==> src/rtl/mpsoc_wb_ext_arbiter.sv <==
// Round-robin Wishbone arbiter: NODES masters share one slave (SPRAM) port.
// Optional slave watchdog compiled in with `define MPSOC_WB_ARB_TIMEOUT_EN.
module mpsoc_wb_ext_arbiter #(
  parameter int AW      = 32,
  parameter int DW      = 32,
  parameter int NODES   = 16,
  parameter int TIMEOUT = 255
) (
  input  logic                      clk,
  input  logic                      rst,
  input  logic [NODES-1:0][AW-1:0]  m_adr_i,
  input  logic [NODES-1:0][DW-1:0]  m_dat_i,
  input  logic [NODES-1:0][3:0]     m_sel_i,
  input  logic [NODES-1:0]          m_we_i,
  input  logic [NODES-1:0][1:0]     m_bte_i,
  input  logic [NODES-1:0][2:0]     m_cti_i,
  input  logic [NODES-1:0]          m_cyc_i,
  input  logic [NODES-1:0]          m_stb_i,
  output logic [NODES-1:0]          m_ack_o,
  output logic [NODES-1:0]          m_err_o,
  output logic [NODES-1:0]          m_rty_o,
  output logic [NODES-1:0][DW-1:0]  m_dat_o,
  output logic [AW-1:0]             s_adr_o,
  output logic [DW-1:0]             s_dat_o,
  output logic [3:0]                s_sel_o,
  output logic                      s_we_o,
  output logic [1:0]                s_bte_o,
  output logic [2:0]                s_cti_o,
  output logic                      s_cyc_o,
  output logic                      s_stb_o,
  input  logic                      s_ack_i,
  input  logic                      s_err_i,
  input  logic                      s_rty_i,
  input  logic [DW-1:0]             s_dat_i,
  output logic [NODES-1:0]          grant_o,
  output logic                      timeout_o
);

  localparam int PW = (NODES > 1) ? $clog2(NODES) : 1;

  typedef enum logic {IDLE, BUSY} state_t;

  state_t           state_q;
  logic [PW-1:0]    ptr_q;
  logic [PW-1:0]    gidx_q;
  logic [NODES-1:0] grant_q;
  logic [PW-1:0]    ptr_d;
  logic [PW-1:0]    next_idx;
  logic             found;
  logic             stb_raw;
  logic             expire;

  // First requester at or after ptr, wrapping modulo NODES.
  always_comb begin
    found    = 1'b0;
    next_idx = '0;
    for (int i = 0; i < NODES; i++) begin
      if (!found && m_cyc_i[(int'(ptr_q) + i) % NODES]) begin
        found    = 1'b1;
        next_idx = PW'((int'(ptr_q) + i) % NODES);
      end
    end
  end

  assign ptr_d = (gidx_q == PW'(NODES - 1)) ? '0 : gidx_q + PW'(1);

  always_ff @(posedge clk or negedge rst) begin
    if (!rst) begin
      state_q <= IDLE;
      ptr_q   <= '0;
      gidx_q  <= '0;
      grant_q <= '0;
    end else begin
      case (state_q)
        IDLE: begin
          if (found) begin
            state_q <= BUSY;
            gidx_q  <= next_idx;
            grant_q <= {{(NODES-1){1'b0}}, 1'b1} << next_idx;
          end
        end
        BUSY: begin
          if (!m_cyc_i[gidx_q]) begin
            state_q <= IDLE;
            grant_q <= '0;
            ptr_q   <= ptr_d;
          end
        end
        default: state_q <= IDLE;
      endcase
    end
  end

  always_comb begin
    s_adr_o = '0;
    s_dat_o = '0;
    s_sel_o = '0;
    s_we_o  = 1'b0;
    s_bte_o = '0;
    s_cti_o = '0;
    s_cyc_o = 1'b0;
    stb_raw = 1'b0;
    if (state_q == BUSY) begin
      s_adr_o = m_adr_i[gidx_q];
      s_dat_o = m_dat_i[gidx_q];
      s_sel_o = m_sel_i[gidx_q];
      s_we_o  = m_we_i[gidx_q];
      s_bte_o = m_bte_i[gidx_q];
      s_cti_o = m_cti_i[gidx_q];
      s_cyc_o = m_cyc_i[gidx_q];
      stb_raw = m_stb_i[gidx_q];
    end
  end

`ifdef MPSOC_WB_ARB_TIMEOUT_EN
  logic [15:0] wdog_q;
  logic        slave_resp;
  logic        stall;

  assign slave_resp = s_ack_i | s_err_i | s_rty_i;
  assign stall      = stb_raw & ~slave_resp;
  // A response in the expiry cycle wins, so the watchdog only fires on a true stall.
  assign expire     = stall && (wdog_q == 16'(TIMEOUT - 1));

  always_ff @(posedge clk or negedge rst) begin
    if (!rst) begin
      wdog_q <= '0;
    end else if (stall && !expire) begin
      wdog_q <= wdog_q + 16'd1;
    end else begin
      wdog_q <= '0;
    end
  end
`else
  assign expire = 1'b0;
`endif

  assign s_stb_o   = stb_raw & ~expire;
  assign timeout_o = expire;
  assign grant_o   = grant_q;
  assign m_ack_o   = grant_q & {NODES{s_ack_i}};
  assign m_err_o   = grant_q & {NODES{s_err_i | expire}};
  assign m_rty_o   = grant_q & {NODES{s_rty_i}};
  assign m_dat_o   = {NODES{s_dat_i}};

endmodule

==> config.mk <==
export PLATFORM = ihp-sg13g2
export DESIGN_NAME = mpsoc_wb_ext_arbiter
export DESIGN_NICKNAME = d
export VERILOG_FILES = /design/src/rtl/mpsoc_wb_ext_arbiter.sv
export SDC_FILE = /design/constraint.sdc
export NUM_CORES = 1
export LEC_CHECK = 0
export BUFFER_PORTS_ARGS = -buffer_cell sg13g2_buf_2
export CAP_MARGIN = 20
export CELL_PAD_IN_SITES_DETAIL_PLACEMENT = 1
export CELL_PAD_IN_SITES_GLOBAL_PLACEMENT = 2
export CORE_AREA = 20 20 639 642
export CTS_CLUSTER_SIZE = 5
export DETAILED_ROUTE_END_ITERATION = 10
export DIE_AREA = 0 0 659 662
export PLACE_DENSITY_LB_ADDON = 0.1
export SLEW_MARGIN = 20
export SYNTH_ARGS = -nofsm -noshare
export SYNTH_HDL_FRONTEND = slang
export SYNTH_SLANG_ARGS = --single-unit
==> constraint.sdc <==
create_clock -name clk -period 2.2 [get_ports clk]
set_input_delay 0.22 -clock clk [delete_from_list [all_inputs] [get_ports clk]]
set_output_delay 0.22 -clock clk [all_outputs]
set_load 0.1 [all_outputs]
After elaboration in Yosys (flattened, before gate mapping). Cells that the tools add are included.

Add/sub/neg operators: 16. Magnitude comparators: 17. Eq/ne operators: 3. Shifts and indexed selects: 1. Mux-type cells: 110. Bitwise operators: 20. Reduce and logical (&&, ||, !) cells: 48.

Operators with widths (count): $bmux W32 S4 (2); $mux W32 (4); $lt A5 B6 Y1 const B (15); $bmux W1 S4 (19); $mux W4 (19); $reduce_or A4 Y1 (15); $mux W1 (55); $and A16 B16 Y16 (3); $add A4 B4 Y4 const B (8); $mux W16 (2); $pmux W16 S2 (1); $add A4 B3 Y4 const B (4); $bmux W4 S4 (1); $shl A1 B4 Y16 const A (1); $and A1 B1 Y1 const A (15); $logic_and A1 B1 Y1 (15); $logic_not A1 Y1 (15); $bmux W3 S4 (1); $lt A4 B5 Y1 const B (2); $add A4 B1 Y4 const B (2); $add A4 B2 Y4 const B (2); $bmux W2 S4 (1); $mux W3 (2); $reduce_and A2 Y1 (3); other kinds (5) (8).

Bits in registers: 25. Bits of input ports: 1253. Output and inout port bits: 653. Logic and storage cells: 219.

Depth between registers and ports, before layout. Gate-level depths: netlist (run 1).

Depth after elaboration: 53. Gate-level depth with buffers: 20. Gate-level depth less buffers: 11.

Least setup slack after synthesis (run 1). OpenSTA, ideal clock, no wires.

Path type: reg2reg. Start point: reg ptr_q[1]. End point: reg grant_q[11] (netlist: grant_o[11]). Setup time: 0.129 ns. Arrival: 2.171 ns. Data required time: 2.071 ns. Setup slack: -0.100 ns. Cell stages (with the launch flop): 18. Buffers on the path: 6. Clock period less this slack: 2.300 ns. Cells stage by stage: dfrbpq_1 buf_8 buf_16 buf_4 mux2_1 mux2_1 mux4_1 a221oi_1 and4_1 buf_8 nand2_2 o21ai_1 nor4_1 or4_1 buf_4 or2_1 buf_4 o21ai_1.

Word-level cells in the longest chain between the ends: 51. Elaborated cells on any way between the ends: 129. Classes of those cells: add/sub: 15; eq/ne: 1; shift: 1; mux: 81; reduce/logical: 31.

Ends and longest elaborated chain: from (decl) (line 44) `logic [PW-1:0] ptr_q;`; from (signal assigned) (line 86) `ptr_q <= ptr_d;`; $add A4 B1 Y4 / $bmux W1 S4 (equally long branches) (line 58, 60); $bmux W1 S4 / $mux W1 (equally long branches) (line 58) `if (!found && m_cyc_i[(int'(ptr_q) + i) % NODES]) begin`; $mux W1 (not written as such) (line 58); $mux W1 (not written as such) / $logic_not A1 Y1 (equally long branches) (line 58); $logic_and A1 B1 Y1 (line 58); $mux W1 (line 58); $logic_not A1 Y1 (line 58); $logic_and A1 B1 Y1 (line 58); [35 not listed]; $logic_and A1 B1 Y1 (line 58); $mux W1 (line 58); $logic_not A1 Y1 (line 58); $logic_and A1 B1 Y1 (line 58); $mux W4 (line 58); $shl A1 B4 Y16 (line 79) `grant_q <= {{(NODES-1){1'b0}}, 1'b1} << next_idx;`; $mux W16 (line 76) `if (found) begin`; $pmux W16 S2 (line 74) `case (state_q)`; to (signal assigned) (line 79); to (decl) (line 46) `logic [NODES-1:0] grant_q;`.

Several ways; a longest one is shown, not always the timed one. The select of a mux whose other input is x is not followed. A chain may end at the register's enable or synchronous reset.

Worst setup path in the final report (run 1).
Start point: reg ptr_q[1]. End point: reg grant_q[3] (netlist: grant_o[3]).

Same word-level chain as after synthesis.

==> flow_summary.json, run 1 <==
{
  "htreeDepth": 2,
  "synth_area_leaders": "mux4_1 (57%), buf_1 (17%), and2_1 (4.9%)",
  "finalSetupViolations": 21,
  "drtIter0Drc": 1144,
  "syn_to_final_growth_pct": 56.2,
  "nWellTaps": 0,
  "antenna_found_initial": 53,
  "coreArea_sq_mm": 0.381,
  "dieArea_sq_mm": 0.436,
  "wl_metal2_um": 134000,
  "rsz0062_at_grt": "yes",
  "clk_path_buf_depth": 2,
  "fin_nets": 3990,
  "maxSlewHeadroom": 0.840,
  "gr-total-overflow": 0,
  "clock.fmax_mhz": 372,
  "yosys.area.top_type": "mux4_1",
  "violations": "setup timing",
  "multi_input_area_sq_mm": 0.0202,
  "seq_area_sq_mm": 0.00123,
  "synth_seq_area_share": 0.0459,
  "start_util": 0.0700,
  "p_total_mw": 33.9,
  "avgSynthCellArea_sq_um": 16.7,
  "fin_skew_ps": 2.76,
  "ys_warn_count": 1,
  "clk-insertion-delay-late_ps": 140,
  "p_leak_nw": 21300,
  "p_per_area_mw_per_mm2": 814,
  "wl_um": 278000,
  "drv_fanout": 0,
  "peakVddDrop_uv": 7330,
  "cp_max_fo": 6,
  "worstPathCellList": "buf_8 -> mux2_2 -> a221oi_1 -> nand4_1 -> a221oi_1 -> buf_2 -> and4_2 -> nand2_2 -> o21ai_1 -> buf_2 -> nor4_2 -> or4_1 -> or2_1 -> o21ai_1",
  "setup.worst_path.start": "ptr_q[1]$_DFFE_PN0P_",
  "wl_metal4_um": 2980,
  "synth_flop_cell": "dfrbpq_1",
  "synth_cell_types": 37,
  "viasPerCell": 6.70,
  "cp.required_ps": 2210,
  "syn_inst": 1601,
  "ant_nets": 0,
  "cts_root_buffer": "buf_16",
  "gp_congestion": 0.733,
  "slew_viol_final": 0,
  "drive_gt1_frac": 0.581,
  "synth_top_area_share": 0.565,
  "fin_tns_setup_ps": -8750,
  "wl_per_cell_um": 101,
  "reg2reg_slack_ps": -490,
  "final_core_util": 0.109,
  "route.detailed.drc": 0,
  "rows": 163,
  "critPathArrivalTime_ps": 2700,
  "path_clk_slew_ps": 30,
  "finalHoldViolCount": 0,
  "clkSinkCount": 25,
  "period_minus_slack_ps": 2690,
  "min_period_over_period": 1.22,
  "numPortBuffers": 1360,
  "grt.total_usage": 0.0790,
  "ys_ff_latch": 25,
  "hold_class": "in -> async",
  "setup.worst_path.end_class": "flip-flop",
  "cts_buffers": 5,
  "io-pin-count": 1906,
  "outcome": "finished, violations left",
  "cts_tree": "built",
  "grt_pass1_wl_um": 332000,
  "synth.net_count": 2854,
  "die_y_um": 662,
  "grt_pass1_vias": 21200,
  "critical_path.max_stage_delay_ps": 340,
  "nFillCells": 29100,
  "tightest_slew_ps": 402,
  "route.metal3.wl_um": 139000,
  "grt_max_degree": 17,
  "die_w_um": 659,
  "dr.pass1.iters": 4,
  "crit_type": "reg -> reg",
  "r2r_cells": 14,
  "hpwl_um": 262000,
  "reg2reg_from": "ptr_q[1]$_DFFE_PN0P_",
  "cpMaxStageDelayCell": "a221oi_1",
  "maxCapViolations": 0,
  "netlist_area_sq_mm": 0.0267,
  "via_count": 18400,
  "setup_ws_ps": -489,
  "startpoint_type": "flip-flop"
}
-- cells in the final DEF, fill, tap and decap left out, types with 6 or more instances in the layout --
cell type / n
buf_1: 277
buf_16: 84
nand2_1: 45
nand4_1: 11
a21o_1: 8
a221oi_1: 10
buf_8: 55
or2_1: 6
xnor2_1: 10
a21oi_1: 14
mux4_1: 396
buf_4: 36
buf_2: 1370
nor3_1: 9
mux2_1: 56
a22oi_1: 13
antennanp: 6
nor2b_1: 10
nand3_1: 21
and2_1: 139
dfrbpq_1: 22
and2_2: 6
inv_1: 15
nor4_2: 8
nor2_1: 24
o21ai_1: 40
-- routing by layer --
metal | global-route usage | vias up | part of all wire
Metal1 | - | 8300 | -
Metal2 | 0.171 | 9601 | 0.48
Metal3 | 0.144 | 394 | 0.50
Metal4 | 0.00142 | 102 | 0.011
Metal5 | 0.000776 | - | 0.0037
-- cells by family (layout without fill, tap and decap cells) --
| family | Yosys count | count (layout) | synth area share |
|---|---|---|---|
| other | 1 | 7 | 0.000272 |
| and+or+nand+nor | 317 | 317 | 0.108 |
| muxes | 453 | 453 | 0.604 |
| buffers and inverters | 705 | 1842 | 0.202 |
| AOI/OAI and AO/OA | 89 | 89 | 0.0342 |
| xor gates and xnor gates | 11 | 11 | 0.00598 |
| DFF | 25 | 25 | 0.0459 |
-- final timing paths --
check                                          to
max                        grant_o[3]$_DFFE_PN0P_
max in group asynchronous    ptr_q[2]$_DFFE_PN0P_
min                        grant_o[3]$_DFFE_PN0P_
min in group clk           grant_o[9]$_DFFE_PN0P_
max reg2reg                grant_o[3]$_DFFE_PN0P_
min reg2reg                grant_o[9]$_DFFE_PN0P_
-- state kept, by name, summed over array words and instances (netlist names) --
register / cells
state_q: 1
grant_o: 16
gidx_q: 4
ptr_q: 4
-- Yosys cell counts (11+ instances only) --
cell type and number:
a22oi_1 13, nor2b_1 15, nand4_1 11, o21ai_1 40
and2_1 145, mux4_1 396, a21oi_1 18, buf_2 31
mux2_1 56, nor2_1 25, dfrbpq_1 25, buf_1 639
nand2_1 49, inv_1 15, nand3_1 21
-- final cells by class --
cell class,count,area share
Sequential cell,25,0.0295
Multi-Input combinational cell,870,0.485
Inverter,17,0.00252
Tie cell,1,0.000174
Clock inverter,3,0.000392
Antenna cell,6,0.000783
Timing Repair Buffer,1817,0.476
Clock buffer,5,0.00544
-- report_power, final --
part           total, mW  internal [mW]  switching, mW
Combinational       32.3           15.7           16.6
Sequential          1.07          0.872          0.201
Clock              0.528          0.336          0.171
Total               33.9           16.9           17.0
-- worst max-delay path, delay by kind of cell (launching register included) --
family,cells,cell delay [ps]
and+or+nand+nor,6,1020
DFF,1,210
AOI/OAI and AO/OA,4,770
buffers and inverters,3,360
muxes,1,180
-- timing repair --
| action | CTS | global route |
|---|---|---|
| setup buffers | 23 | 12 |
| cloned | 0 | 0 |
| resized for setup | 37 | 40 |
| pin swaps | 25 | 34 |
| hold buffers | 0 | 0 |
| setup endpoints to repair | 66 | 38 |
-- through the flow --
| step | std cells | setup WS (ps) | instance area, sq um | hold slack [ps] |
|---|---|---|---|---|
| detailed placement | 2701 | -636 | 40700 | 340 |
| CTS | 2731 | -534 | 41400 | 311 |
| floorplan | 1601 | -23.1 | 26700 | 317 |
| finish | 2744 | -489 | 41700 | 330 |
| global placement | 2701 | -589 | 40700 | 340 |
| global route | 2742 | -664 | 41700 | 322 |
(Power assumes the default switching activity.)
==> run 2, diff against run 1 <==
--- a/config.mk
+++ b/config.mk
@@ -5,14 +5,15 @@
 export SDC_FILE = /design/constraint.sdc
 export NUM_CORES = 1
 export LEC_CHECK = 0
+export ABC_AREA = 1
 export BUFFER_PORTS_ARGS = -buffer_cell sg13g2_buf_2
 export CAP_MARGIN = 20
 export CELL_PAD_IN_SITES_DETAIL_PLACEMENT = 1
 export CELL_PAD_IN_SITES_GLOBAL_PLACEMENT = 2
-export CORE_AREA = 20 20 639 642
+export CORE_AREA = 20 20 624 627
 export CTS_CLUSTER_SIZE = 5
 export DETAILED_ROUTE_END_ITERATION = 10
-export DIE_AREA = 0 0 659 662
+export DIE_AREA = 0 0 644 647
 export PLACE_DENSITY_LB_ADDON = 0.1
 export SLEW_MARGIN = 20
 export SYNTH_ARGS = -nofsm -noshare
==> run 2 against run 1 <==
Effect of this change:
- the flow still finishes with violations (setup timing)
- critical path depth increased by 10
- worst setup slack improved by 180 ps
- sequential power decreased by 4%
- total power increased by 4.2%
- sequential share of layout area decreased by 0.38 points
- core utilization increased by 2.3 points
- first-iteration DRC count decreased by 5.7%
- cell count increased by 67%
- critical path type unchanged
- critical endpoint is now grant_o[6]$_DFFE_PN0P_
==> flow_summary.json, run 2 <==
{
  "outcome": "finished, violations left",
  "violations": "setup timing",
  "tightest_slew_ps": 512,
  "rsz0062_at_grt": "yes",
  "p_leak_nw": 19600,
  "die_w_um": 644,
  "layout_common_cells": "buf_2 (1449), nand3_1 (785), nand2b_1 (561), buf_1 (400), nand2_1 (353)",
  "ys_warn_count": 1,
  "die_y_um": 647,
  "cts_buffers": 5,
  "design_area_sq_mm": 0.0479,
  "wl_per_cell_um": 61.5,
  "netlist_area_sq_mm": 0.0284,
  "grt_pass1_wl_um": 348000,
  "route.detailed.drc": 0,
  "p_int_mw": 15.2,
  "fin_skew_ps": 4.14,
  "reg2reg_from": "ptr_q[0]$_DFFE_PN0P_",
  "cts_root_buffer": "buf_16",
  "viasPerCell": 5.70,
  "reg2reg_slack_ps": -310,
  "power_frac_seq": 0.029,
  "endpoint": "grant_o[6]$_DFFE_PN0P_",
  "drtIter0Drc": 1079,
  "numPortBuffers": 1360,
  "slew_viol_final": 0,
  "clk_path_buf_depth": 2,
  "synth_cell_types": 36,
  "synth.net_count": 4459,
  "grt_max_degree": 17,
  "setup_ws_ps": -312,
  "clockPowerShare": 0.015,
  "clkSinkCount": 25,
  "fin_tns_setup_ps": -5130,
  "cp_max_fo": 8,
  "clock.fmax_mhz": 398,
  "drive_gt1_frac": 0.412,
  "maxSlewHeadroom": 0.796,
  "synth_area_leaders": "nand3_1 (25%), buf_1 (19%), nand2b_1 (18%)",
  "finalHoldViolCount": 0,
  "avgSynthCellArea_sq_um": 8.85,
  "r2r_cells": 24,
  "yosysMostFrequentCell": "nand3_1",
  "synth_seq_area_share": 0.0432,
  "drv_fanout": 0,
  "p_per_area_mw_per_mm2": 738,
  "cts_tree": "built",
  "cp.required_ps": 2230,
  "wl_um": 281000,
  "r2r-end": "grant_o[6]$_DFFE_PN0P_",
  "ant_nets": 0,
  "final_common_cell": "buf_2",
  "via_count": 26100,
  "dp_slack_ps": -390,
  "nWellTaps": 0,
  "grt_pass1_vias": 29800,
  "grt.total_usage": 0.0825,
  "htreeDepth": 2,
  "setup.worst_path.end_class": "flip-flop",
  "setup.worst_path.start": "ptr_q[0]$_DFFE_PN0P_",
  "gr-total-overflow": 0,
  "fin_nets": 5824,
  "synth_top_area_share": 0.251,
  "dieArea_sq_mm": 0.417,
  "antenna_found_initial": 11,
  "place_area_sq_mm": 0.0442,
  "yosys.area.top_type": "nand3_1",
  "min_period_over_period": 1.14,
  "hold_class": "in -> async",
  "finalSetupViolations": 21,
  "p_sw_frac": 0.568,
  "synth_flop_cell": "dfrbpq_1",
  "final_core_util": 0.132,
  "largest_reg_flops": 16,
  "crit_type": "reg -> reg",
  "power_switching_mw": 20.1,
  "period_minus_slack_ps": 2510,
  "rows": 159,
  "peakVddDrop_uv": 19700,
  "maxCapViolations": 0,
  "syn_to_final_growth_pct": 68.9,
  "coreArea_sq_mm": 0.363,
  "synth_commonest_cells": "nand3_1 (785), buf_1 (749), nand2b_1 (561), nand2_1 (374), a21oi_1 (296)",
  "ys_ff_latch": 25,
  "start_util": 0.0782,
  "syn_inst": 3206,
  "io-pin-count": 1906,
  "critPathArrivalTime_ps": 2540,
  "startpoint_type": "flip-flop",
  "hpwl_um": 258000,
  "path_clk_slew_ps": 30,
  "share_comb_of_total_power": 0.956,
  "dr.pass1.iters": 4,
  "clk-insertion-delay-late_ps": 140,
  "gp_congestion": 0.636
}
run 2: cell types whose count changed in the layout (fill, tap and decap cells not counted), sizes merged, moves of 77 or more:
cell	previous run	this run
inv	20	97
nand3	21	785
and2	145	3
mux4	396	0
a22oi	13	98
nand2b	8	562
a21oi	18	298
nand2	50	381
buf	1822	2132
run 2: logic make-up after synthesis:
kind of cell,count (synthesis),synth area share
compound gates,459,0.158
xor+xnor,12,0.00614
buf+inv,863,0.225
flops,25,0.0432
mux,3,0.00192
other cells,1,0.000256
simple gates,1843,0.566
run 2: critical path, stage by stage (launching register included):
cell	delay, ps
dfrbpq_2	190
buf_8	90
xnor2_1	180
buf_2	130
nand2_2	40
nand3_1	90
buf_1	90
buf_1	70
buf_1	70
buf_1	60
buf_1	60
buf_1	60
and3_1	90
nor2_2	100
nand4_1	190
nor3_2	140
buf_1	130
nand2_2	60
nand3_1	60
nor2b_2	120
nor2_2	60
nor2_2	90
buf_2	100
nand3_1	80
nand2_1	40
run 2: worst min-delay path by stage:
| stage | startpoint | slack, ps | to | cells after the start |
|---|---|---|---|---|
| 2_1_floorplan | rst | 320 | gidx_q[0]$_DFFE_PN0P_ | 0 |
| 3_3_place_gp | grant_o[10]$_DFFE_PN0P_ | 340 | grant_o[10]$_DFFE_PN0P_ | 2 |
| 3_5_place_dp | grant_o[3]$_DFFE_PN0P_ | 340 | grant_o[3]$_DFFE_PN0P_ | 2 |
| 4_1_cts | rst | 270 | grant_o[10]$_DFFE_PN0P_ | 1 |
| 5_1_grt | rst | 280 | grant_o[10]$_DFFE_PN0P_ | 1 |
| 6_report | rst | 290 | grant_o[10]$_DFFE_PN0P_ | 1 |
run 2: timing repair:
item,4_1_cts,5_1_grt
setup buffers,33,85
hold buffers,0,0
pin swaps,45,145
setup endpoints to repair,96,89
gates resized for setup,118,310
run 2: layer usage:
metal	wire length, um	global-route usage	vias to the layer above	share of wire
Metal1	-	-	13000	-
Metal2	134000	0.174	12700	0.48
Metal3	144000	0.155	364	0.51
Metal4	3170	0.00271	10	0.011
Metal5	87	0	-	0.00031
run 2: cell type report:
cell class / count / area [sq um]
timing repair buffer: 2127 / 24600
fill: 28800 / 315000
tie: 1 / 7.26
inverter: 94 / 562
sequential: 25 / 1230
antenna: 4 / 21.8
clock inverter: 3 / 16.3
multi-input combinational: 2317 / 21300
clock buffer: 5 / 227
run 2: power groups by stage:
stage	sequential, mW	clock, mW	combinational, mW
after global routing	1.07	0.548	37.2
after CTS	1.04	0.534	32.7
after floorplan	1.16	0	15.7
final	1.03	0.537	33.8
after global placement	1.04	0	32.1
after detailed placement	1.03	0	31.8
run 2: stage by stage:
step           hold WS, ps  cells  total power, mW
2_1_floorplan          317   3206             16.8
3_3_place_gp           343   4470             33.1
3_5_place_dp           337   4470             32.9
4_1_cts                274   4509             34.3
5_1_grt                284   4574             38.8
6_report               290   4576             35.4
